==> src/rtl/tank_pkg.sv <==
`default_nettype none
// ============================================================================
// Module      : tank_pkg
// Description : Shared types, game-state codes and grid-step helpers for the
//               tank game (used by shell_pool, shell_slot and tank).
// Revision    : 1.0 - initial parametrised shell store
// ============================================================================
package tank_pkg;

    typedef enum logic [1:0] {
        DIR_UP    = 2'd0,   // y - 1
        DIR_DOWN  = 2'd1,   // y + 1
        DIR_LEFT  = 2'd2,   // x - 1
        DIR_RIGHT = 2'd3    // x + 1
    } dir_t;

    localparam logic [1:0] GS_INIT = 2'd0;
    localparam logic [1:0] GS_PLAY = 2'd1;
    localparam logic [1:0] GS_END  = 2'd2;

    // True when a one-cell step from (x,y) in dir stays inside 0..max.
    function automatic logic step_ok(input int x, input int y, input logic [1:0] dir,
                                     input int max_x, input int max_y);
        logic ok;
        case (dir)
            DIR_UP:   ok = (y > 0);
            DIR_DOWN: ok = (y < max_y);
            DIR_LEFT: ok = (x > 0);
            default:  ok = (x < max_x);
        endcase
        return ok;
    endfunction

    function automatic int next_x(input int x, input logic [1:0] dir);
        int r;
        case (dir)
            DIR_LEFT:  r = x - 1;
            DIR_RIGHT: r = x + 1;
            default:   r = x;
        endcase
        return r;
    endfunction

    function automatic int next_y(input int y, input logic [1:0] dir);
        int r;
        case (dir)
            DIR_UP:   r = y - 1;
            DIR_DOWN: r = y + 1;
            default:  r = y;
        endcase
        return r;
    endfunction

endpackage
`default_nettype wire

==> src/rtl/shell_slot.sv <==
`default_nettype none
// ============================================================================
// Module      : shell_slot
// Description : One shell slot: valid/x/y/dir registers with clear, vanish,
//               load and move handling (priority clear > vanish > load > move).
// Ports       : clk, rst_n       - clock, async active-low reset
//               i_clear          - synchronous wipe (game not in play)
//               i_vanish         - free this slot (ignored if already free)
//               i_load, i_load_* - claim slot with spawn position/direction
//               i_tick           - advance one cell if live
//               o_valid, o_x, o_y- registered slot state
//               o_valid_nxt      - next-cycle valid, for registered counters
// Revision    : 1.0 - initial
// ============================================================================
module shell_slot
    import tank_pkg::*;
#(
    parameter int COORD_W   = 6,
    parameter int MAP_X_MAX = 39,
    parameter int MAP_Y_MAX = 29
) (
    input  logic               clk,
    input  logic               rst_n,
    input  logic               i_clear,
    input  logic               i_vanish,
    input  logic               i_load,
    input  logic [COORD_W-1:0] i_load_x,
    input  logic [COORD_W-1:0] i_load_y,
    input  logic [1:0]         i_load_dir,
    input  logic               i_tick,
    output logic               o_valid,
    output logic               o_valid_nxt,
    output logic [COORD_W-1:0] o_x,
    output logic [COORD_W-1:0] o_y
);

    logic               r_valid;
    logic [COORD_W-1:0] r_x;
    logic [COORD_W-1:0] r_y;
    logic [1:0]         r_dir;

    logic               w_valid_nxt;
    logic [COORD_W-1:0] w_x_nxt;
    logic [COORD_W-1:0] w_y_nxt;
    logic [1:0]         w_dir_nxt;

    always_comb begin
        w_valid_nxt = r_valid;
        w_x_nxt     = r_x;
        w_y_nxt     = r_y;
        w_dir_nxt   = r_dir;
        if (i_clear) begin
            w_valid_nxt = 1'b0;
            w_x_nxt     = '0;
            w_y_nxt     = '0;
            w_dir_nxt   = DIR_UP;
        end else if (i_vanish && r_valid) begin
            w_valid_nxt = 1'b0;
        end else if (i_load) begin
            w_valid_nxt = 1'b1;
            w_x_nxt     = i_load_x;
            w_y_nxt     = i_load_y;
            w_dir_nxt   = i_load_dir;
        end else if (i_tick && r_valid) begin
            // A shell about to leave the map is retired in place rather than wrapped.
            if (step_ok(int'(r_x), int'(r_y), r_dir, MAP_X_MAX, MAP_Y_MAX)) begin
                w_x_nxt = COORD_W'(next_x(int'(r_x), r_dir));
                w_y_nxt = COORD_W'(next_y(int'(r_y), r_dir));
            end else begin
                w_valid_nxt = 1'b0;
            end
        end
    end

    always_ff @(posedge clk or negedge rst_n) begin
        if (!rst_n) begin
            r_valid <= 1'b0;
            r_x     <= '0;
            r_y     <= '0;
            r_dir   <= DIR_UP;
        end else begin
            r_valid <= w_valid_nxt;
            r_x     <= w_x_nxt;
            r_y     <= w_y_nxt;
            r_dir   <= w_dir_nxt;
        end
    end

    assign o_valid     = r_valid;
    assign o_valid_nxt = w_valid_nxt;
    assign o_x         = r_x;
    assign o_y         = r_y;

endmodule
`default_nettype wire

==> src/rtl/shell_pool.sv <==
`default_nettype none
// ============================================================================
// Module      : shell_pool
// Description : N_PLAYERS x SHELLS_PER_PLAYER shell store. Allocates the
//               lowest free slot on fire, moves shells on frame tick, frees
//               them on edge exit or vanish, and offers a registered read port.
// Ports       : clk, rst_n           - clock, async active-low reset
//               i_game_state         - slots only live in GS_PLAY
//               i_frame_tick, i_fire - move strobe, per-player fire pulses
//               i_tank_x/y/dir       - packed per-player tank pose
//               i_vanish             - per-slot free request
//               i_rd_player/slot     - read-port select
//               o_valid/o_x/o_y      - flat slot buses
//               o_count, o_drop      - per-player live count, fire-reject pulse
//               o_rd_valid/x/y       - read-port data, one cycle after select
// Revision    : 1.0 - initial
// ============================================================================
module shell_pool
    import tank_pkg::*;
#(
    parameter int N_PLAYERS         = 2,
    parameter int SHELLS_PER_PLAYER = 5,
    parameter int COORD_W           = 6,
    parameter int MAP_X_MAX         = 39,
    parameter int MAP_Y_MAX         = 29,
    localparam int c_NS = N_PLAYERS * SHELLS_PER_PLAYER,
    localparam int c_PW = (N_PLAYERS > 1) ? $clog2(N_PLAYERS) : 1,
    localparam int c_SW = (SHELLS_PER_PLAYER > 1) ? $clog2(SHELLS_PER_PLAYER) : 1,
    localparam int c_CW = $clog2(SHELLS_PER_PLAYER + 1)
) (
    input  logic                         clk,
    input  logic                         rst_n,
    input  logic [1:0]                   i_game_state,
    input  logic                         i_frame_tick,
    input  logic [N_PLAYERS-1:0]         i_fire,
    input  logic [N_PLAYERS*COORD_W-1:0] i_tank_x,
    input  logic [N_PLAYERS*COORD_W-1:0] i_tank_y,
    input  logic [N_PLAYERS*2-1:0]       i_tank_dir,
    input  logic [c_NS-1:0]              i_vanish,
    input  logic [c_PW-1:0]              i_rd_player,
    input  logic [c_SW-1:0]              i_rd_slot,
    output logic [c_NS-1:0]              o_valid,
    output logic [c_NS*COORD_W-1:0]      o_x,
    output logic [c_NS*COORD_W-1:0]      o_y,
    output logic [N_PLAYERS*c_CW-1:0]    o_count,
    output logic [N_PLAYERS-1:0]         o_drop,
    output logic                         o_rd_valid,
    output logic [COORD_W-1:0]           o_rd_x,
    output logic [COORD_W-1:0]           o_rd_y
);

    logic                      w_play;
    logic                      w_tick;
    logic [c_NS-1:0]           w_load;
    logic [c_NS-1:0]           w_valid_nxt;
    logic [N_PLAYERS-1:0]      w_spawn_ok;
    logic [N_PLAYERS-1:0]      w_drop_nxt;
    logic [COORD_W-1:0]        w_spawn_x [N_PLAYERS];
    logic [COORD_W-1:0]        w_spawn_y [N_PLAYERS];
    logic                      w_found;
    logic [N_PLAYERS*c_CW-1:0] w_count_nxt;
    logic                      w_rd_valid;
    logic [COORD_W-1:0]        w_rd_x;
    logic [COORD_W-1:0]        w_rd_y;

    logic [N_PLAYERS-1:0]      r_drop;
    logic [N_PLAYERS*c_CW-1:0] r_count;
    logic                      r_rd_valid;
    logic [COORD_W-1:0]        r_rd_x;
    logic [COORD_W-1:0]        r_rd_y;

    assign w_play = (i_game_state == GS_PLAY);
    assign w_tick = i_frame_tick && w_play;

    for (genvar p = 0; p < N_PLAYERS; p++) begin : g_player
        logic [COORD_W-1:0] w_tx;
        logic [COORD_W-1:0] w_ty;
        logic [1:0]         w_td;

        assign w_tx = i_tank_x[p*COORD_W +: COORD_W];
        assign w_ty = i_tank_y[p*COORD_W +: COORD_W];
        assign w_td = i_tank_dir[p*2 +: 2];

        // The spawn cell must be on the map; the tank's own cell must be too.
        assign w_spawn_ok[p] = step_ok(int'(w_tx), int'(w_ty), w_td, MAP_X_MAX, MAP_Y_MAX)
                               && (int'(w_tx) <= MAP_X_MAX) && (int'(w_ty) <= MAP_Y_MAX);
        assign w_spawn_x[p]  = COORD_W'(next_x(int'(w_tx), w_td));
        assign w_spawn_y[p]  = COORD_W'(next_y(int'(w_ty), w_td));

        for (genvar s = 0; s < SHELLS_PER_PLAYER; s++) begin : g_slot
            localparam int c_K = p * SHELLS_PER_PLAYER + s;

            shell_slot #(
                .COORD_W   (COORD_W),
                .MAP_X_MAX (MAP_X_MAX),
                .MAP_Y_MAX (MAP_Y_MAX)
            ) u_slot (
                .clk         (clk),
                .rst_n       (rst_n),
                .i_clear     (!w_play),
                .i_vanish    (i_vanish[c_K]),
                .i_load      (w_load[c_K]),
                .i_load_x    (w_spawn_x[p]),
                .i_load_y    (w_spawn_y[p]),
                .i_load_dir  (w_td),
                .i_tick      (w_tick),
                .o_valid     (o_valid[c_K]),
                .o_valid_nxt (w_valid_nxt[c_K]),
                .o_x         (o_x[c_K*COORD_W +: COORD_W]),
                .o_y         (o_y[c_K*COORD_W +: COORD_W])
            );
        end
    end

    // Lowest-free search uses registered valid, so a slot vanishing this cycle
    // cannot be handed out until the next one.
    always_comb begin
        w_load     = '0;
        w_drop_nxt = '0;
        w_found    = 1'b0;
        for (int p = 0; p < N_PLAYERS; p++) begin
            w_found = 1'b0;
            if (w_play && i_fire[p]) begin
                if (w_spawn_ok[p]) begin
                    for (int s = 0; s < SHELLS_PER_PLAYER; s++) begin
                        if (!w_found && !o_valid[p*SHELLS_PER_PLAYER + s]) begin
                            w_load[p*SHELLS_PER_PLAYER + s] = 1'b1;
                            w_found = 1'b1;
                        end
                    end
                end
                w_drop_nxt[p] = !w_found;
            end
        end
    end

    // Counting next-state valid keeps o_count aligned with o_valid.
    always_comb begin
        w_count_nxt = '0;
        for (int p = 0; p < N_PLAYERS; p++) begin
            for (int s = 0; s < SHELLS_PER_PLAYER; s++) begin
                w_count_nxt[p*c_CW +: c_CW] = w_count_nxt[p*c_CW +: c_CW]
                    + c_CW'(w_valid_nxt[p*SHELLS_PER_PLAYER + s]);
            end
        end
    end

    // Unmatched selects fall through to zero.
    always_comb begin
        w_rd_valid = 1'b0;
        w_rd_x     = '0;
        w_rd_y     = '0;
        for (int p = 0; p < N_PLAYERS; p++) begin
            for (int s = 0; s < SHELLS_PER_PLAYER; s++) begin
                if ((int'(i_rd_player) == p) && (int'(i_rd_slot) == s)) begin
                    w_rd_valid = o_valid[p*SHELLS_PER_PLAYER + s];
                    w_rd_x     = o_x[(p*SHELLS_PER_PLAYER + s)*COORD_W +: COORD_W];
                    w_rd_y     = o_y[(p*SHELLS_PER_PLAYER + s)*COORD_W +: COORD_W];
                end
            end
        end
    end

    always_ff @(posedge clk or negedge rst_n) begin
        if (!rst_n) begin
            r_drop     <= '0;
            r_count    <= '0;
            r_rd_valid <= 1'b0;
            r_rd_x     <= '0;
            r_rd_y     <= '0;
        end else begin
            r_drop     <= w_drop_nxt;
            r_count    <= w_count_nxt;
            r_rd_valid <= w_rd_valid;
            r_rd_x     <= w_rd_x;
            r_rd_y     <= w_rd_y;
        end
    end

    assign o_drop     = r_drop;
    assign o_count    = r_count;
    assign o_rd_valid = r_rd_valid;
    assign o_rd_x     = r_rd_x;
    assign o_rd_y     = r_rd_y;

endmodule
`default_nettype wire

==> config.mk <==
export PLATFORM = asap7
export DESIGN_NAME = shell_pool
export DESIGN_NICKNAME = d
export VERILOG_FILES = /design/src/rtl/tank_pkg.sv /design/src/rtl/shell_slot.sv /design/src/rtl/shell_pool.sv
export SDC_FILE = /design/constraint.sdc
export NUM_CORES = 1
export LEC_CHECK = 0
export ABC_AREA = 0
export ABC_CLOCK_PERIOD_IN_PS = 320
export BUFFER_PORTS_ARGS = -buffer_cell BUFx2_ASAP7_75t_R
export CAP_MARGIN = 20
export CORE_ASPECT_RATIO = 0.5
export CORE_MARGIN = 1
export CORE_UTILIZATION = 55
export CORNER = BC
export CTS_CLUSTER_DIAMETER = 20
export DETAILED_ROUTE_END_ITERATION = 16
export HOLD_SLACK_MARGIN = 12.0
export PLACE_DENSITY = 0.8
export SLEW_MARGIN = 20
export SYNTH_ARGS = -nofsm -noshare
export SYNTH_HDL_FRONTEND = slang
export SYNTH_SLANG_ARGS = --single-unit
export TNS_END_PERCENT = 10
==> constraint.sdc <==
# times in ps, capacitances in fF
create_clock -name clk -period 320 [get_ports clk]
set_input_delay 0 -clock clk [delete_from_list [all_inputs] [get_ports clk]]
set_output_delay 0 -clock clk [all_outputs]
set_load 10 [all_outputs]
==> asap7_excerpts/config.mk <==
# Excerpt of asap7/config.mk
# The design's config.mk overrides what is set with ?=.
export DONT_USE_CELLS          = *x1p*_ASAP7* *xp*_ASAP7*
export DONT_USE_CELLS          += SDF* ICG*
export IO_PLACER_H             ?= M4
export IO_PLACER_V             ?= M5
export MIN_ROUTING_LAYER       ?= M2
export MIN_CLK_ROUTING_LAYER   ?= M4
export MAX_ROUTING_LAYER       ?= M7
==> asap7_excerpts/tech.lef <==
# Excerpt of asap7/lef/asap7_tech_1x_201209.lef
LAYER M1
  TYPE ROUTING ;
  DIRECTION VERTICAL ;
  PITCH 0.036 ;
  WIDTH 0.018 ;
END M1
LAYER M2
  TYPE ROUTING ;
  DIRECTION HORIZONTAL ;
  WIDTH 0.018 ;
  PITCH 0.045 0.036 ;
END M2
LAYER M3
  TYPE ROUTING ;
  DIRECTION VERTICAL ;
  PITCH 0.036 ;
  WIDTH 0.018 ;
END M3
LAYER M4
  TYPE ROUTING ;
  DIRECTION HORIZONTAL ;
  PITCH 0.048 ;
  WIDTH 0.024 ;
END M4
LAYER M5
  TYPE ROUTING ;
  DIRECTION VERTICAL ;
  PITCH 0.048 ;
  WIDTH 0.024 ;
END M5
LAYER M6
  TYPE ROUTING ;
  DIRECTION HORIZONTAL ;
  PITCH 0.064 ;
  WIDTH 0.032 ;
END M6
LAYER M7
  TYPE ROUTING ;
  DIRECTION VERTICAL ;
  PITCH 0.064 ;
  WIDTH 0.032 ;
  TYPE ROUTING ;
  DIRECTION VERTICAL ;
END M7
# Excerpt of asap7/lef/asap7sc7p5t_28_R_1x_220121a.lef
SITE asap7sc7p5t
  CLASS CORE ;
  SIZE 0.054 BY 0.270 ;
END asap7sc7p5t
==> asap7_excerpts/setRC.tcl <==
# Excerpt of asap7/setRC.tcl
# Resistance in kohm and capacitance in fF, per um of wire. Final timing uses extracted values instead.
set_layer_rc -layer M2 -resistance 4.62311E-02 -capacitance 1.84542E-01
set_layer_rc -layer M3 -resistance 3.63251E-02 -capacitance 1.53955E-01
set_layer_rc -layer M4 -resistance 2.03083E-02 -capacitance 1.89434E-01
set_layer_rc -layer M5 -resistance 1.93005E-02 -capacitance 1.71593E-01
set_layer_rc -layer M6 -resistance 1.18619E-02 -capacitance 1.76146E-01
set_layer_rc -layer M7 -resistance 1.25311E-02 -capacitance 1.47030E-01
set_wire_rc -signal -resistance 3.23151E-02 -capacitance 1.73323E-01
set_wire_rc -clock -resistance 5.13971E-02 -capacitance 1.44549E-01
==> asap7_excerpts/cells.lib <==
/* Excerpt of the cell library that the flow read, with its values unchanged. It holds, for a
   selection of cell families, the type with the most total area after synthesis of run 1. Some
   cells of the worst setup path after synthesis of run 1 are included. Some of that path's arcs
   have their delay table, with only the index points near the path's slews and loads. Where several
   tables fit an arc's edges, the slowest sets its delay; tables that set no delay on this path are
   left out. Further tables are examples, with their first few index points only. All files have the
   units and conditions of the first. Other cells, attributes and tables are omitted. */
/* asap7/lib/NLDM/asap7sc7p5t_AO_RVT_FF_nldm_211120.lib.gz */
library (asap7sc7p5t_AO_RVT_FF_nldm_211120) {
  delay_model : table_lookup;
  capacitive_load_unit (1,ff);
  leakage_power_unit : "1pW";
  time_unit : "1ps";
  voltage_unit : "1V";
  nom_temperature : 0;
  nom_voltage : 0.77;
  operating_conditions (PVT_0P77V_0C) {
    process : 1;
    temperature : 0;
    voltage : 0.77;
  }
  lu_table_template (delay_template_7x7_x1) {
    variable_1 : input_net_transition;
    variable_2 : total_output_net_capacitance;
  }
  cell (AO21x1_ASAP7_75t_R) {
    area : 0.08748;
    pin (Y) {
      direction : output;
      function : "(A1 * A2) + (B)";
      max_capacitance : 46.08;
      timing () {
        related_pin : "A2";
        timing_sense : positive_unate;
        timing_type : combinational;
        cell_fall (delay_template_7x7_x1) {
          index_1 ("5, 10, 20, 40, 80");
          index_2 ("0.72, 1.44");
          values ( \
            "13.5205, 15.6911", \
            "14.8948, 17.0571", \
            "17.4909, 19.6835", \
            "21.1703, 23.4258", \
            "26.5069, 28.8672" \
          );
        }
      }
    }
    pin (A1) {
      direction : input;
      capacitance : 0.620008;
    }
    pin (A2) {
      direction : input;
      capacitance : 0.634173;
    }
    pin (B) {
      direction : input;
      capacitance : 0.634463;
    }
  }
}
/* asap7/lib/NLDM/asap7sc7p5t_INVBUF_RVT_FF_nldm_220122.lib.gz */
library (asap7sc7p5t_INVBUF_RVT_FF_nldm_211120) {
  cell (INVx1_ASAP7_75t_R) {
    area : 0.04374;
    leakage_power () {
      value : 32.6162;
    }
    pin (Y) {
      direction : output;
      function : "!A";
      max_capacitance : 46.08;
    }
    pin (A) {
      direction : input;
      capacitance : 0.683716;
    }
  }
}
/* asap7/lib/NLDM/asap7sc7p5t_OA_RVT_FF_nldm_211120.lib.gz */
library (asap7sc7p5t_OA_RVT_FF_nldm_211120) {
  lu_table_template (delay_template_7x7_x1) {
    variable_1 : input_net_transition;
    variable_2 : total_output_net_capacitance;
  }
  cell (OA211x2_ASAP7_75t_R) {
    area : 0.11664;
    pin (Y) {
      direction : output;
      function : "(A1 * B * C) + (A2 * B * C)";
      max_capacitance : 92.16;
      timing () {
        related_pin : "C";
        timing_sense : positive_unate;
        timing_type : combinational;
        when : "(A1 * A2 * B)";
        cell_fall (delay_template_7x7_x1) {
          index_1 ("5, 10");
          index_2 ("1.44, 2.88");
          values ( \
            "27.1437, 30.0481", \
            "28.6706, 31.5883" \
          );
        }
      }
    }
    pin (A1) {
      direction : input;
      capacitance : 0.541166;
    }
    pin (A2) {
      direction : input;
      capacitance : 0.570419;
    }
    pin (B) {
      direction : input;
      capacitance : 0.437017;
    }
    pin (C) {
      direction : input;
      capacitance : 0.447261;
    }
  }
  cell (OA21x2_ASAP7_75t_R) {
    area : 0.10206;
    leakage_power () {
      value : 118.393;
    }
    pin (Y) {
      direction : output;
      function : "(A1 * B) + (A2 * B)";
      max_capacitance : 92.16;
    }
    pin (A1) {
      direction : input;
      capacitance : 0.618357;
    }
    pin (A2) {
      direction : input;
      capacitance : 0.64849;
    }
    pin (B) {
      direction : input;
      capacitance : 0.636321;
    }
  }
}
/* asap7/lib/NLDM/asap7sc7p5t_SIMPLE_RVT_FF_nldm_211120.lib.gz */
library (asap7sc7p5t_SIMPLE_RVT_FF_nldm_250407) {
  lu_table_template (delay_template_7x7) {
    variable_1 : input_net_transition;
    variable_2 : total_output_net_capacitance;
  }
  power_lut_template (power_template_7x7) {
    variable_1 : input_transition_time;
    variable_2 : total_output_net_capacitance;
  }
  cell (AND5x1_ASAP7_75t_R) {
    area : 0.11664;
    pin (Y) {
      direction : output;
      function : "(A * B * C * D * E)";
      max_capacitance : 368.64;
      timing () {
        related_pin : "A";
        timing_sense : positive_unate;
        timing_type : combinational;
        cell_rise (delay_template_7x7) {
          index_1 ("40, 80");
          index_2 ("5.76, 11.52, 23.04");
          values ( \
            "46.6316, 62.6199, 93.1174", \
            "52.1097, 68.4059, 99.1352" \
          );
        }
      }
    }
    pin (A) {
      direction : input;
      capacitance : 0.565781;
    }
    pin (B) {
      direction : input;
      capacitance : 0.521039;
    }
    pin (C) {
      direction : input;
      capacitance : 0.519626;
    }
    pin (D) {
      direction : input;
      capacitance : 0.519304;
    }
    pin (E) {
      direction : input;
      capacitance : 0.560405;
    }
  }
  cell (FAx1_ASAP7_75t_R) {
    area : 0.20412;
    pin (CON) {
      direction : output;
      function : "(!A * !B) + (!A * !CI) + (!B * !CI)";
      max_capacitance : 46.08;
      timing () {
        related_pin : "A";
        timing_sense : negative_unate;
        timing_type : combinational;
        when : "(!B * CI)";
        cell_fall (delay_template_7x7) {
          index_1 ("10, 20");
          index_2 ("1.44, 2.88, 5.76");
          values ( \
            "15.3753, 21.2833, 33.0175", \
            "17.4043, 23.3177, 35.0709" \
          );
        }
      }
    }
    pin (SN) {
      direction : output;
      function : "(A * B * !CI) + (A * !B * CI) + (!A * B * CI) + (!A * !B * !CI)";
      max_capacitance : 46.08;
    }
    pin (A) {
      direction : input;
      capacitance : 2.04328;
    }
    pin (B) {
      direction : input;
      capacitance : 2.24198;
    }
    pin (CI) {
      direction : input;
      capacitance : 1.65129;
    }
  }
  cell (NAND2x1_ASAP7_75t_R) {
    area : 0.08748;
    cell_leakage_power : 73.0228;
    leakage_power () {
      value : 73.0228;
    }
    pin (Y) {
      direction : output;
      function : "(!A) + (!B)";
      max_capacitance : 46.08;
      internal_power () {
        related_pin : "B";
        rise_power (power_template_7x7) {
          index_1 ("5, 10");
          index_2 ("0.72, 1.44");
          values ( \
            "0.258992, 0.283162", \
            "0.236216, 0.257186" \
          );
        }
      }
    }
    pin (A) {
      direction : input;
      capacitance : 1.07898;
    }
    pin (B) {
      direction : input;
      capacitance : 1.08055;
    }
  }
  cell (NOR3x1_ASAP7_75t_R) {
    area : 0.16038;
    pin (Y) {
      direction : output;
      function : "(!A * !B * !C)";
      max_capacitance : 46.08;
      timing () {
        related_pin : "C";
        timing_sense : negative_unate;
        timing_type : combinational;
        cell_fall (delay_template_7x7) {
          index_1 ("10, 20");
          index_2 ("1.44, 2.88, 5.76, 11.52");
          values ( \
            "12.8397, 16.4296, 23.3485, 36.9095", \
            "15.9371, 19.5794, 26.5266, 40.0999" \
          );
        }
      }
    }
    pin (A) {
      direction : input;
      capacitance : 1.43523;
    }
    pin (B) {
      direction : input;
      capacitance : 1.39649;
    }
    pin (C) {
      direction : input;
      capacitance : 1.3572;
    }
  }
  cell (XNOR2x2_ASAP7_75t_R) {
    area : 0.16038;
    cell_leakage_power : 154.365;
    leakage_power () {
      value : 154.365;
    }
    pin (Y) {
      direction : output;
      function : "(A * B) + (!A * !B)";
      max_capacitance : 92.16;
    }
    pin (A) {
      direction : input;
      capacitance : 1.08224;
    }
    pin (B) {
      direction : input;
      capacitance : 1.01434;
    }
  }
  cell (XOR2x2_ASAP7_75t_R) {
    area : 0.16038;
    pin (Y) {
      direction : output;
      function : "(A * !B) + (!A * B)";
      max_capacitance : 92.16;
      timing () {
        related_pin : "A";
        timing_sense : non_unate;
        timing_type : combinational;
        cell_rise (delay_template_7x7) {
          index_1 ("20, 40");
          index_2 ("1.44, 2.88, 5.76");
          values ( \
            "27.5547, 30.1879, 34.6614", \
            "31.3886, 34.001, 38.463" \
          );
        }
      }
    }
    pin (A) {
      direction : input;
      capacitance : 0.995826;
    }
    pin (B) {
      direction : input;
      capacitance : 1.08174;
    }
  }
}
/* asap7/lib/NLDM/asap7sc7p5t_SEQ_RVT_FF_nldm_220123.lib */
library (asap7sc7p5t_SEQ_RVT_FF_nldm_220123) {
  lu_table_template (delay_template_7x7) {
    variable_1 : input_net_transition;
    variable_2 : total_output_net_capacitance;
  }
  power_lut_template (passive_power_template_7x1) {
    variable_1 : input_transition_time;
  }
  cell (DFFASRHQNx1_ASAP7_75t_R) {
    area : 0.37908;
    leakage_power () {
      value : 190.671;
    }
    pin (QN) {
      direction : output;
      function : "IQN";
      max_capacitance : 46.08;
      timing () {
        related_pin : "CLK";
        timing_sense : non_unate;
        timing_type : rising_edge;
        cell_fall (delay_template_7x7) {
          index_1 ("5, 10, 20");
          index_2 ("1.44, 2.88, 5.76, 11.52");
          values ( \
            "40.4407, 46.7566, 56.3899, 71.9257", \
            "41.9779, 48.2945, 57.9249, 73.4601", \
            "44.7739, 51.0991, 60.73, 76.2625" \
          );
        }
      }
    }
    pin (CLK) {
      direction : input;
      capacitance : 0.503152;
      internal_power () {
        when : "(!D * !RESETN * !SETN * !QN)";
        rise_power (passive_power_template_7x1) {
          index_1 ("5, 10");
          values ( \
            "0.3345, 0.32966" \
          );
        }
      }
    }
    pin (D) {
      direction : input;
      capacitance : 0.623429;
    }
    pin (RESETN) {
      direction : input;
      capacitance : 0.802909;
    }
    pin (SETN) {
      direction : input;
      capacitance : 1.16446;
    }
    ff (IQN,IQNN) {
      clear : "!SETN";
      clocked_on : "CLK";
      next_state : "!D";
      preset : "!RESETN";
    }
  }
}
# == Word-level counts from Yosys, hierarchy flattened ==
# Cells that the tools add are included.
# totals
reg_bits,171
output_inout_bits,151
# op_classes
add_sub_neg,56
n_lt_le_gt_ge,52
n_eq_ne,101
muxes,330
bitwise_logic,1
reduce_logical,106
# op_table
operator,n
two-way mux 6 bit,120
case mux 6 bit (2 select lines),24
"adder 6 x 1 -> 6 bit, second input constant",24
"> comparator 6 x 1 -> 1 bit, second input constant",24
"subtractor 6 x 1 -> 6 bit, second input constant",24
two-way mux 1 bit,140
"inequality test 4 x 1 -> 1 bit, second input constant",20
AND reduction 4 bit,20
"< comparator 6 x 5 -> 1 bit, second input constant",12
"< comparator 6 bit, second input constant",12
two-way mux 2 bit,30
"inequality test 3 x 1 -> 1 bit, second input constant",20
"equality test 2 bit, second input constant",24
logical AND 1 bit,45
case mux 1 bit (3 select lines),12
"equality test 2 x 1 -> 1 bit, second input constant",13
zero test 2 bit,12
two-way mux 5 bit,4
"inequality test 2 x 1 -> 1 bit, second input constant",10
"inequality test 2 bit, second input constant",10
AND reduction 2 bit,10
zero test 1 bit,18
adder 3 x 1 -> 3 bit,4
"<= comparator 6 x 5 -> 1 bit, second input constant",2
other kinds (7),12

# == Depth between registers and ports, before layout ==
# Gate-level depths: netlist of run 1.
# depth
depth_word,38
ltp_mapped,13

# == Cells and area by module ==
# Synthesis of run 1 repeated with hierarchy kept, for this count alone.
# unflattened
cells_unflattened,2044
hier_area_um2,253.998
# by_module_without_submodules
mod,n_inst,cells_each,area_per_inst_um2,seq_area_each_um2
shell_slot at g_player[0].g_slot[0].u_slot ...,7,169,21.462,5.686
shell_pool,1,379,44.032,7.961
shell_slot at g_player[1].g_slot[3].u_slot,1,169,21.360,5.686
shell_slot at g_player[1].g_slot[4].u_slot,1,158,19.596,5.686
shell_slot at g_player[1].g_slot[2].u_slot,1,155,18.779,5.686

# == Least setup slack after synthesis of run 1 ==
# OpenSTA, ideal clock, no wires.
# synth_path
path_kind,reg2reg
start,reg g_player[0].g_slot[0].u_slot.r_y[4]
end,"reg r_count[1], in the netlist o_count[1]"
arrival_ps,312.9
required_ps,305.3
path_slack_ps,-7.6
stages_incl_launch_ff,11
path_buffers,0
synth_period_minus_slack_ps,327.6
cell_sequence,DFFASRHQNx1 > INVx1 > AND5x1 > NOR3x1 > AO21x1 > AO21x1 > OA211x2 > FAx1 > INVx1 > FAx1 > XOR2x2
# synth_between
elab_chain_cells,15
word_cells_on_any_way,16
classes_between,add/sub: 4; order compare: 2; mux: 10
# synth_lines
item,line,text
start: declaration,shell_slot.sv:39,logic [COORD_W-1:0] r_y;
start signal: assignment,shell_slot.sv:84,r_y <= w_y_nxt;
< comparator 6 x 5 -> 1 bit or > comparator 6 x 1 -> 1 bit (tied branches),"tank_pkg.sv:27, tank_pkg.sv:26",
case mux 1 bit (3 select lines) (*),tank_pkg.sv:25,case (dir)
two-way mux 1 bit (*),shell_slot.sv:64,end else if (i_tick && r_valid) begin
two-way mux 1 bit (*),shell_slot.sv:59,end else if (i_load) begin
two-way mux 1 bit (*),shell_slot.sv:57,end else if (i_vanish && r_valid) begin
two-way mux 1 bit (*),shell_slot.sv:52,if (i_clear) begin
two-way mux 1 bit (*),shell_slot.sv:66,"if (step_ok(int'(r_x), int'(r_y), r_dir, MAP_X_MAX, MAP_Y_MAX)) begin"
two-way mux 1 bit (*),shell_slot.sv:64,
two-way mux 1 bit (*),shell_slot.sv:59,
two-way mux 1 bit (*),shell_slot.sv:57,
two-way mux 1 bit (*),shell_slot.sv:52,
named net g_player[0].g_slot[0].u_slot.o_valid_nxt,shell_slot.sv:32,"output logic o_valid_nxt,"
adder 1 x 1 -> 2 bit (*),shell_pool.sv:143,+ c_CW'(w_valid_nxt[p*SHELLS_PER_PLAYER + s]);
adder 2 x 1 -> 3 bit (*),shell_pool.sv:143,
adder 3 x 1 -> 3 bit (*) (2 in a row),shell_pool.sv:143,
named net w_count_nxt[1],shell_pool.sv:61,logic [N_PLAYERS*c_CW-1:0] w_count_nxt;
end signal: assignment,shell_pool.sv:173,r_count <= w_count_nxt;
end: declaration,shell_pool.sv:67,logic [N_PLAYERS*c_CW-1:0] r_count;
# Mark *: on every way through the listed nets, which the timed path passes. The rest lies on a longest branch. The select of a mux whose other input is x is not followed.
# A chain may end at the register's enable or synchronous reset.

# == Worst setup path in the final report of run 1 ==
# layout_path
start,reg g_player[0].g_slot[0].u_slot.r_y[0]
end,"reg r_count[1], in the netlist o_count[1]"
# Same word-level chain as after synthesis.

# == Use of the excerpt's cells after synthesis of run 1 ==
# synth_cell_usage
cell,n,area_um2
DFFASRHQNx1,171,64.823
NAND2x1,141,12.335
XNOR2x2,75,12.028
OA21x2,116,11.839
INVx1,232,10.148
OA211x2,87,10.148
AO21x1,105,9.185
FAx1,27,5.511
XOR2x2,20,3.208
AND5x1,22,2.566
NOR3x1,10,1.604
other types (37),879,88.836
total,1885,232.230

# == Slew, load and delay along the worst setup path after synthesis of run 1 ==
# OpenSTA, ideal clock, no wires.
# synth_launch
path_kind,reg2reg
launch_clk_at_ps,0.0
# synth_path_arcs
cell,pins,edge_in_out,input_transition_ps,load_fF,cell_delay_ps
DFFASRHQNx1,CLK -> QN,rise -> fall,0.0,3.61,47.7
INVx1,A -> Y,fall -> rise,30.3,11.61,42.6
AND5x1,A -> Y,rise -> rise,71.9,1.30,38.4
NOR3x1,C -> Y,rise -> fall,16.6,4.28,21.9
AO21x1,A2 -> Y,fall -> fall,30.5,0.63,19.2
AO21x1,A2 -> Y,fall -> fall,7.3,0.44,13.3
OA211x2,C -> Y,fall -> fall,6.2,2.66,30.0
FAx1,A -> CON,fall -> rise,14.4,2.19,24.2
FAx1,CON -> SN,rise -> fall,43.6,0.68,13.9
INVx1,A -> Y,fall -> rise,23.1,2.04,14.1
FAx1,A -> CON,rise -> fall,17.8,2.09,19.6
XOR2x2,A -> Y,fall -> rise,30.1,0.62,28.0
# synth_path_end
arrival_ps,312.9
required_ps,305.3
path_slack_ps,-7.6

==> impl_metrics.env, run 1 <==
export IMPL_cts_clk_slew_worst_paths_ps=11
export IMPL_rows=53
export IMPL_root_buffer="BUFx8"
export IMPL_grt_max_degree=44
export IMPL_worstMarginPinSlew_ps=158
export IMPL_die_w_um=31.1
export IMPL_clock_sinks=171
export IMPL_slowest_stage="DFFASRHQNx1"
export IMPL_fin_nets=2456
export IMPL_synth_fa_ha_area_frac=0.0237
export IMPL_io_buffers=199
export IMPL_initial_core_util=0.560
export IMPL_cap_viol_max_count=0
export IMPL_cp_max_fo=6
export IMPL_drive_gt1_frac=0.412
export IMPL_hold_viol=0
export IMPL_ys_flop_type="DFFASRHQNx1"
export IMPL_crit_path_start_kind="register"
export IMPL_dp_hpwl_mm=5.17
export IMPL_grt_pass1_wl_mm=10.3
export IMPL_drt_first_pass_iters=4
export IMPL_cp_cell_sequence="NAND2x1, AND5x1, NOR3x1, AO21x1, AO21x1, OA211x2, FAx1, INVx1, FAx1, XOR2x2"
export IMPL_routed_wl_mm=6.97
export IMPL_avgSynthCellArea_sq_um=0.123
export IMPL_status="completed"
export IMPL_worst_setup_path_end_kind="register"
export IMPL_tns_ps=0
export IMPL_clock_latency_ps=66
export IMPL_drc=0
export IMPL_hold_path_class="in -> async"
export IMPL_whs_ps=9.54
export IMPL_period_needed_ps=310
export IMPL_netlist_area_sq_um=232
export IMPL_grtUsageTotal=0.160
export IMPL_synth_xor_area_frac=0.0656
export IMPL_dr_first_iter_drc_count=602
export IMPL_seq_area_frac_synth=0.279
export IMPL_async_flop_share=1.00
export IMPL_p_leak_uw=0.176
export IMPL_cts_tree="done"
export IMPL_stdcell_count=2526
export IMPL_synth_comb_area_leader="simple AND/OR/NAND/NOR gates"
export IMPL_max_freq_ghz=3.22
export IMPL_powerDensity_nw_per_um2=6250
export IMPL_die_h_um=16.5
export IMPL_synth_seq_cells=171
export IMPL_power_total_uw=1710
export IMPL_overflow=0
export IMPL_yosysWarnings=1
export IMPL_slew_viol_final=0
export IMPL_h_tree_depth=4
export IMPL_viasPerCell=8.49
export IMPL_arrival_ps=358
export IMPL_dp_cells=2334
export IMPL_path_buf_inv=1
export IMPL_gp_congestion=0.648
export IMPL_critPathRequiredTime_ps=368
export IMPL_pin_count=200
export IMPL_synthDistinctLibCells=48
export IMPL_rsz0062_at_grt="no"
export IMPL_slew_headroom=0.507
export IMPL_ant_nets=0
export IMPL_period_share=0.970
export IMPL_num_antenna_cells=0
export IMPL_placed_cell_area_sq_um=255
export IMPL_cpPeakStageDelay_ps=55
export IMPL_wl_per_cell_um=2.76
export IMPL_synth_compound_area_frac=0.255
export IMPL_fp_dieArea_sq_um=513
export IMPL_finClkSkew_ps=9.42
export IMPL_vias=21400
export IMPL_fin_area_sq_um=274
export IMPL_crit_type="reg -> reg"
export IMPL_cp_top_family="simple AND/OR/NAND/NOR gates"
export IMPL_ir_drop_uv=6440
export IMPL_core_sq_um=415
export IMPL_cts_made_buffers=17
export IMPL_clockBufferDepth=2
export IMPL_syn_inst=1885
export IMPL_first_global_vias=18400
export IMPL_area_growth_syn_to_layout_pct=17.9
export IMPL_synthSimpleGateAreaFrac=0.281
export IMPL_setup_viol_count_final=0
-- worst register-to-register path, stage by stage, from the launching register on --
cell         delay (ps)
DFFASRHQNx1          55
NAND2x1              22
AND5x1               33
NOR3x1               16
AO21x1               18
AO21x1               14
OA211x2              31
FAx1                 40
INVx1                14
FAx1                 21
XOR2x2               28
-- sequential cells by signal, indices dropped and copies added (netlist names) --
name	flops
g_player.g_slot.u_slot.o_valid	10
g_player.g_slot.u_slot.o_x	60
g_player.g_slot.u_slot.o_y	60
g_player.g_slot.u_slot.r_dir	20
o_count	6
o_drop	2
o_rd_valid	1
o_rd_x	6
o_rd_y	6
-- what timing repair did --
item                                    CTS  global route
resized for setup                         0             1
hold endpoints to repair                271             0
hold buffers                            159             0
endpoints found under the setup margin    0             2
setup buffers                             0             1
-- per-layer routing --
| layer | share of wire | wire (um) | vias up | global-route usage |
|---|---|---|---|---|
| M2 | 0.29 | 2000 | 11400 | 0.359 |
| M6 | 0.00014 | 1 | 0 | 0 |
| M4 | 0.18 | 1250 | 309 | 0.0510 |
| M5 | 0.034 | 235 | 2 | 0.0381 |
| M1 | - | - | 7387 | - |
| M3 | 0.50 | 3480 | 2332 | 0.332 |
| M7 | 0 | 0 | - | 0 |
-- path summary, 6_finish.rpt --
path                                                              endpoint                                            start  cells past startpoint  slack, ps
setup reg to reg                                      o_count[1]$_DFF_PN0_  g_player[0].g_slot[0].u_slot.o_y[0]$_DFFE_PN0P_                     10         10
max in group asynchronous  g_player[1].g_slot[3].u_slot.o_x[3]$_DFFE_PN0P_                                            rst_n                      5        269
min in group clk           g_player[0].g_slot[2].u_slot.o_x[5]$_DFFE_PN0P_                                      i_tank_x[5]                      6         12
hold / removal             g_player[0].g_slot[2].u_slot.o_x[1]$_DFFE_PN0P_                                            rst_n                      5         10
setup / recovery                                      o_count[1]$_DFF_PN0_  g_player[0].g_slot[0].u_slot.o_y[0]$_DFFE_PN0P_                     10         10
hold reg to reg            g_player[0].g_slot[2].u_slot.o_y[5]$_DFFE_PN0P_  g_player[0].g_slot[2].u_slot.o_y[5]$_DFFE_PN0P_                      2         56
-- through the flow --
stage                     utilization  setup slack (ps)
final                           0.660              9.61
after global routing            0.660            0.0418
after CTS                       0.660              9.63
after detailed placement        0.615              13.0
after global placement          0.615              14.7
after floorplan                     -             -2.02
-- Yosys cell counts (5+ instances only) --
cell type | count | area, sq um
AND2x2 | 88 | 7.70
AND3x1 | 98 | 8.57
AND4x1 | 46 | 4.69
AND5x1 | 22 | 2.57
AO21x1 | 105 | 9.19
AO221x1 | 7 | 1.02
AO222x2 | 8 | 1.40
AO22x1 | 13 | 1.71
AO31x2 | 6 | 1.40
AO32x1 | 14 | 1.63
AOI211x1 | 12 | 2.10
AOI21x1 | 32 | 3.73
BUFx2 | 134 | 9.77
BUFx3 | 15 | 1.31
DFFASRHQNx1 | 171 | 64.8
FAx1 | 27 | 5.51
INVx1 | 232 | 10.1
NAND2x1 | 141 | 12.3
NAND3x1 | 6 | 0.962
NOR2x1 | 52 | 4.55
NOR3x1 | 10 | 1.60
OA211x2 | 87 | 10.1
OA21x2 | 116 | 11.8
OA222x2 | 10 | 1.75
OA22x2 | 17 | 2.48
OA31x2 | 5 | 1.09
OAI21x1 | 45 | 5.25
OAI22x1 | 15 | 2.19
OR2x2 | 47 | 4.11
OR3x1 | 108 | 9.45
OR4x1 | 48 | 4.90
OR5x1 | 27 | 3.15
XNOR2x2 | 75 | 12.0
XOR2x2 | 20 | 3.21
-- power breakdown --
part           switching (uW)  total [uW]  internal [uW]
clock                     385         917            532
combinational             215         342            128
sequential               4.63         452            448
-- layout make-up --
type                       instances  area (sq um)
multi-input combinational       1325           145
inverter                         234          10.3
tie                              171          7.48
timing repair buffer             460          35.2
fill                            2233           141
tap                              133          3.88
clock buffer                      20          5.69
clock inverter                    12          1.30
sequential                       171          64.8
-- cells by family (layout without fill, tap and decap cells) --
kind of cell | Yosys count | count (layout)
xor gates and xnor gates | 95 | 95
AOI/OAI and AO/OA | 505 | 505
buffers and inverters | 388 | 726
and+or+nand+nor | 698 | 698
adders and majority gates | 27 | 27
other | 1 | 171
DFF | 171 | 171
-- cell usage in the layout, fill, tap and decap left out, types with 88 or more instances in the layout --
cell and count:
NAND2x1 141, AO21x1 105, TIEHIx1 171, AND3x1 98
OA21x2 116, DFFASRHQNx1 171, BUFx3 100, BUFx2 359
AND2x2 88, OR3x1 108, INVx1 230
No activity file was read; power rests on OpenSTA's default activity.
==> run 2, diff against run 1 <==
Settings changed: CORE_UTILIZATION 55 to 50, PLACE_DENSITY 0.8 to 0.74.
==> run 2 against run 1 <==
  * Combinational power about the same
  * Sequential cell count unchanged
  * Global-route usage decreased by 0.98 points
  * Routed wire length increased by 2.4%
  * Cell count increased by 0.48%
  * Critical path depth unchanged
  * Critical endpoint unchanged
  * Highest routed layer is now M5
==> impl_metrics.env, run 2 (synthesized netlist as in run 1, its figures left out) <==
export IMPL_post_place_ws_ps=11.4
export IMPL_tns_ps=0
export IMPL_hold_path_class="in -> reg"
export IMPL_grt_pass1_wl_mm=10.5
export IMPL_rsz0062_at_grt="no"
export IMPL_root_buffer="BUFx8"
export IMPL_r2r_end="o_count[1]$_DFF_PN0_"
export IMPL_crit_path_start_kind="register"
export IMPL_clockBufferDepth=2
export IMPL_r2r_slack_ps=7
export IMPL_wl_per_cell_um=2.81
export IMPL_drc=0
export IMPL_finish_utilization=0.597
export IMPL_worst_setup_path_end_kind="register"
export IMPL_hold_viol=0
export IMPL_cts_clk_slew_worst_paths_ps=12
export IMPL_max_freq_ghz=3.20
export IMPL_num_antenna_cells=0
export IMPL_area_growth_syn_to_layout_pct=18.2
export IMPL_pin_count=200
export IMPL_clock_sinks=171
export IMPL_p_leak_uw=0.176
export IMPL_period_share=0.977
export IMPL_viasPerCell=8.41
export IMPL_gp_congestion=0.666
export IMPL_clock_latency_ps=65
export IMPL_grt_max_degree=47
export IMPL_ant_nets=0
export IMPL_fp_dieArea_sq_um=560
export IMPL_io_buffers=199
export IMPL_status="completed"
export IMPL_vias=21300
export IMPL_r2r_cells=10
export IMPL_worstMarginPinSlew_ps=186
export IMPL_period_needed_ps=313
export IMPL_whs_path_depth=6
export IMPL_finClkSkew_ps=7.15
export IMPL_r2r_start="g_player[0].g_slot[0].u_slot.r_dir[0]$_DFFE_PN0P_"
export IMPL_die_w_um=32.5
export IMPL_setup_viol_count_final=0
export IMPL_initial_core_util=0.505
export IMPL_fin_nets=2460
export IMPL_drt_first_pass_iters=4
export IMPL_rows=56
export IMPL_layout_common_cells="BUFx2 (362), INVx1 (231), DFFASRHQNx1 (171), TIEHIx1 (171), NAND2x1 (141)"
export IMPL_first_global_vias=18600
export IMPL_worstHoldStart="i_tank_x[9]"
export IMPL_dr_first_iter_drc_count=596
export IMPL_core_sq_um=460
export IMPL_routed_wl_mm=7.14
export IMPL_grtUsageTotal=0.150
export IMPL_mostFrequentLayoutCell="BUFx2"
export IMPL_placed_cell_area_sq_um=256
export IMPL_whs_endpoint="g_player[1].g_slot[4].u_slot.o_x[3]$_DFFE_PN0P_"
export IMPL_arrival_ps=359
export IMPL_cp_max_fo=7
export IMPL_cts_made_buffers=17
export IMPL_overflow=0
export IMPL_cap_viol_max_count=0
export IMPL_powerDensity_nw_per_um2=6290
export IMPL_critPathRequiredTime_ps=366
export IMPL_cts_tree="done"
export IMPL_slew_headroom=0.420
export IMPL_ir_drop_uv=4080
export IMPL_h_tree_depth=4
export IMPL_die_h_um=17.2
export IMPL_fin_area_sq_um=274
export IMPL_setup_ws_ps=7.36
export IMPL_dp_hpwl_mm=5.30
export IMPL_slew_viol_final=0
export IMPL_crit_type="reg -> reg"
export IMPL_drive_gt1_frac=0.413
[run 2: metal layers]
metal | share of wire | vias up | GRT usage | wire length [um]
M5 | 0.036 | 0 | 0.0343 | 256
M6 | 0 | 0 | 0 | 0
M7 | 0 | - | 0 | 0
M4 | 0.16 | 323 | 0.0510 | 1120
M2 | 0.30 | 11500 | 0.330 | 2150
M3 | 0.51 | 2096 | 0.317 | 3610
M1 | - | 7397 | - | -
[run 2: what timing repair did]
action                     CTS  global route
hold buffers               162             0
hold endpoints to repair   280             0
setup endpoints to repair    0             0
setup buffers                0             0
resized for setup            0             0
[run 2: worst max path at each step]
stage / start / end / cells past startpoint
finish: g_player[0].g_slot[0].u_slot.r_dir[0]$_DFFE_PN0P_ / o_count[1]$_DFF_PN0_ / 10
global route: g_player[0].g_slot[0].u_slot.r_dir[0]$_DFFE_PN0P_ / o_count[1]$_DFF_PN0_ / 10
CTS: g_player[0].g_slot[0].u_slot.r_dir[0]$_DFFE_PN0P_ / o_count[1]$_DFF_PN0_ / 10
detailed placement: g_player[1].g_slot[1].u_slot.o_x[1]$_DFFE_PN0P_ / o_count[4]$_DFF_PN0_ / 10
global placement: g_player[1].g_slot[1].u_slot.o_x[1]$_DFFE_PN0P_ / o_count[4]$_DFF_PN0_ / 10
floorplan: g_player[1].g_slot[1].u_slot.o_x[5]$_DFFE_PN0P_ / o_count[4]$_DFF_PN0_ / 10
[run 2: final cells by class]
type / instances / area (sq um)
Clock inverter: 11 / 1.22
Tie cell: 171 / 7.48
Tap cell: 141 / 4.11
Multi-Input combinational cell: 1325 / 145
Timing Repair Buffer: 464 / 35.5
Clock buffer: 21 / 5.86
Inverter: 234 / 10.3
Fill cell: 2500 / 185
Sequential cell: 171 / 64.8
[run 2: critical path: stages (launching register included)]
cell and delay [ps]:
DFFASRHQNx1 57, INVx1 23, AND5x1 34, NOR3x1 15, AO21x1 18, AO21x1 14
OA211x2 31, FAx1 39, INVx1 14, FAx1 21, XOR2x2 29
[run 2: where the power goes]
group	total (uW)	internal [uW]	switching, uW
combinational	345	129	216
sequential	451	447	3.88
clock	929	543	387
[run 2: through the flow]
stage                     power [uW]  hold slack (ps)  std cells
final                           1730             13.9       2538
after global routing            1760             15.2       2538
after CTS                       1720             12.1       2538
after detailed placement         758             21.0       2344
after global placement           757             22.0       2344
after floorplan                  671            -16.9       2055
==> run 3, diff against run 2 <==
Settings changed: PLACE_DENSITY 0.74 to 0.76.
==> run 3 against run 2 <==
  * Clock skew is 2.1 ps lower
  * Utilization is 0.057 points higher
  * Sequential power about the same
  * Via count up 0.72%
  * Count of clock-buffer cells in the layout did not move
  * Sequential share of layout area is essentially flat
  * Fmax barely moved
  * Register-to-register slack barely moved
  * Total power fell by 0.42%
  * Clock power shrank 0.8%
  * Cell count is 0.16% higher
  * Setup slack worse by 0.057 ps
==> impl_metrics.env, run 3 (synthesized netlist as in run 1, its figures left out) <==
export IMPL_status="completed"
export IMPL_die_w_um=32.5
export IMPL_grtUsageTotal=0.150
export IMPL_drc=0
export IMPL_overflow=0
export IMPL_mostFrequentLayoutCell="BUFx2"
export IMPL_vias=21500
export IMPL_layout_common_cells="BUFx2 (369), INVx1 (230), DFFASRHQNx1 (171), TIEHIx1 (171), NAND2x1 (141)"
export IMPL_period_needed_ps=313
export IMPL_r2r_slack_ps=7
export IMPL_h_tree_depth=4
export IMPL_first_global_vias=18300
export IMPL_ir_drop_uv=4700
export IMPL_p_leak_uw=0.177
export IMPL_tns_ps=0
export IMPL_path_buf_inv=2
export IMPL_drt_first_pass_iters=4
export IMPL_slew_viol_final=0
export IMPL_grt_max_degree=52
export IMPL_gp_congestion=0.653
export IMPL_r2r_start="g_player[0].g_slot[0].u_slot.r_dir[0]$_DFFE_PN0P_"
export IMPL_stdcell_count=2542
export IMPL_worstHoldStart="i_tank_y[10]"
export IMPL_routed_wl_mm=7.17
export IMPL_setup_viol_count_final=0
export IMPL_cts_tree="done"
export IMPL_root_buffer="BUFx8"
export IMPL_core_sq_um=460
export IMPL_num_antenna_cells=0
export IMPL_cp_top_family="compound AO/OA/AOI/OAI gates"
export IMPL_dr_first_iter_drc_count=622
export IMPL_area_growth_syn_to_layout_pct=18.3
export IMPL_crit_type="reg -> reg"
export IMPL_hold_viol=0
export IMPL_worst_setup_path_end_kind="register"
export IMPL_fin_area_sq_um=275
export IMPL_max_freq_ghz=3.20
export IMPL_drt_m2_wl_mm=2.15
export IMPL_critPathRequiredTime_ps=366
export IMPL_power_total_uw=1720
export IMPL_arrival_ps=359
export IMPL_die_h_um=17.2
export IMPL_whs_path_depth=5
export IMPL_p_sw_frac=0.354
export IMPL_cts_clk_slew_worst_paths_ps=11
export IMPL_wl_per_cell_um=2.82
export IMPL_dr_wl_m4_mm=1.08
export IMPL_clockBufferDepth=2
export IMPL_worstMarginPinSlew_ps=150
export IMPL_pwr_share_clk=0.536
export IMPL_rows=56
export IMPL_cap_viol_max_count=0
export IMPL_cp_cell_sequence="BUFx6f, NAND2x1, OR5x1, AND2x2, AO21x1, AO21x1, OA211x2, FAx1, INVx1, FAx1, XOR2x2"
export IMPL_hold_path_class="in -> reg"
export IMPL_slowest_stage="DFFASRHQNx1"
export IMPL_drive_gt1_frac=0.415
export IMPL_whs_endpoint="g_player[1].g_slot[0].u_slot.o_y[4]$_DFFE_PN0P_"
export IMPL_whs_ps=13.5
export IMPL_clock_sinks=171
export IMPL_rsz0062_at_grt="no"
export IMPL_p_int_uw=1110
export IMPL_period_share=0.977
export IMPL_fin_nets=2464
export IMPL_io_buffers=199
export IMPL_grt_pass1_wl_mm=10.4
export IMPL_powerDensity_nw_per_um2=6260
export IMPL_power_frac_seq=0.263
export IMPL_pin_count=200
export IMPL_initial_core_util=0.505
export IMPL_m3_length_mm=3.65
export IMPL_cts_made_buffers=17
export IMPL_dp_cells=2339
export IMPL_cp_max_fo=5
export IMPL_fp_dieArea_sq_um=560
export IMPL_clock_latency_ps=63
export IMPL_pwr_share_comb=0.201
export IMPL_viasPerCell=8.46
export IMPL_r2r_cells=11
export IMPL_dp_hpwl_mm=5.31
export IMPL_slew_headroom=0.530
export IMPL_cpPeakStageDelay_ps=53
export IMPL_ant_nets=0
export IMPL_placed_cell_area_sq_um=255
export IMPL_p_sw_uw=609
export IMPL_crit_path_start_kind="register"
export IMPL_finClkSkew_ps=5.00
export IMPL_r2r_end="o_count[1]$_DFF_PN0_"
-- run 3: cell count changes in the layout (fill, tap and decap cells not counted) --
cell | previous run | this run
INVx2 | 3 | 4
INVx1 | 231 | 230
BUFx3 | 102 | 99
BUFx6f | 2 | 3
AO22x1 | 13 | 12
INVx4 | 4 | 3
BUFx2 | 362 | 369
AO22x2 | 0 | 1
INVx5 | 4 | 5
BUFx8 | 2 | 1
-- run 3: timing repair --
item                                    CTS  global route
endpoints found under the setup margin    0             2
gates resized for setup                   0             2
setup buffers                             0             3
hold buffers                            168             0
hold endpoints to repair                323             0
-- run 3: layer usage --
layer / track usage / vias up / part of all wire
M7: 0.00171 / - / 0.0013
M6: 0.000111 / 2 / 0.0025
M5: 0.0360 / 14 / 0.036
M4: 0.0477 / 332 / 0.15
M3: 0.320 / 2147 / 0.51
M2: 0.325 / 11600 / 0.30
M1: - / 7402 / -
-- run 3: power by group through the flow --
stage	logic, uW	clock network, uW	registers, uW
after floorplan	210	0	461
after global placement	292	0	462
after detailed placement	293	0	462
after CTS	338	918	452
after global routing	354	944	452
final	345	922	452
-- run 3: cell type report --
cell class / count / area, sq um
Clock buffer: 21 / 5.76
Clock inverter: 11 / 1.24
Fill cell: 2474 / 185
Inverter: 234 / 10.3
Multi-Input combinational cell: 1325 / 145
Sequential cell: 171 / 64.8
Tap cell: 141 / 4.11
Tie cell: 171 / 7.48
Timing Repair Buffer: 468 / 35.8
-- run 3: worst max-delay path by stage --
stage	from	end	slack (ps)	cells after the start
final	g_player[0].g_slot[0].u_slot.r_dir[0]$_DFFE_PN0P_	o_count[1]$_DFF_PN0_	7	11
after global routing	g_player[1].g_slot[1].u_slot.r_dir[0]$_DFFE_PN0P_	o_count[4]$_DFF_PN0_	1	10
after CTS	g_player[0].g_slot[0].u_slot.r_dir[0]$_DFFE_PN0P_	o_count[1]$_DFF_PN0_	7	10
after detailed placement	g_player[0].g_slot[0].u_slot.r_dir[0]$_DFFE_PN0P_	o_count[1]$_DFF_PN0_	11	10
after global placement	g_player[0].g_slot[0].u_slot.r_dir[0]$_DFFE_PN0P_	o_count[1]$_DFF_PN0_	13	10
after floorplan	g_player[1].g_slot[1].u_slot.o_x[5]$_DFFE_PN0P_	o_count[4]$_DFF_PN0_	-2	10
-- run 3: through the flow --
stage / worst slack, ps / util
finish: 7.30 / 0.598
floorplan: -2.02 / -
CTS: 6.63 / 0.597
global placement: 13.4 / 0.555
detailed placement: 10.8 / 0.555
global route: 1.48 / 0.598
-- run 3: worst register-to-register path, delay by kind of cell, from the launching register on --
family,cells,stage delay (ps)
AO/OA/AOI/OAI,3,61
AND/OR/NAND/NOR,3,60
buffers and inverters,2,33
adder cells (fa/ha/maj),2,61
XOR/XNOR,1,29
flip-flops,1,53
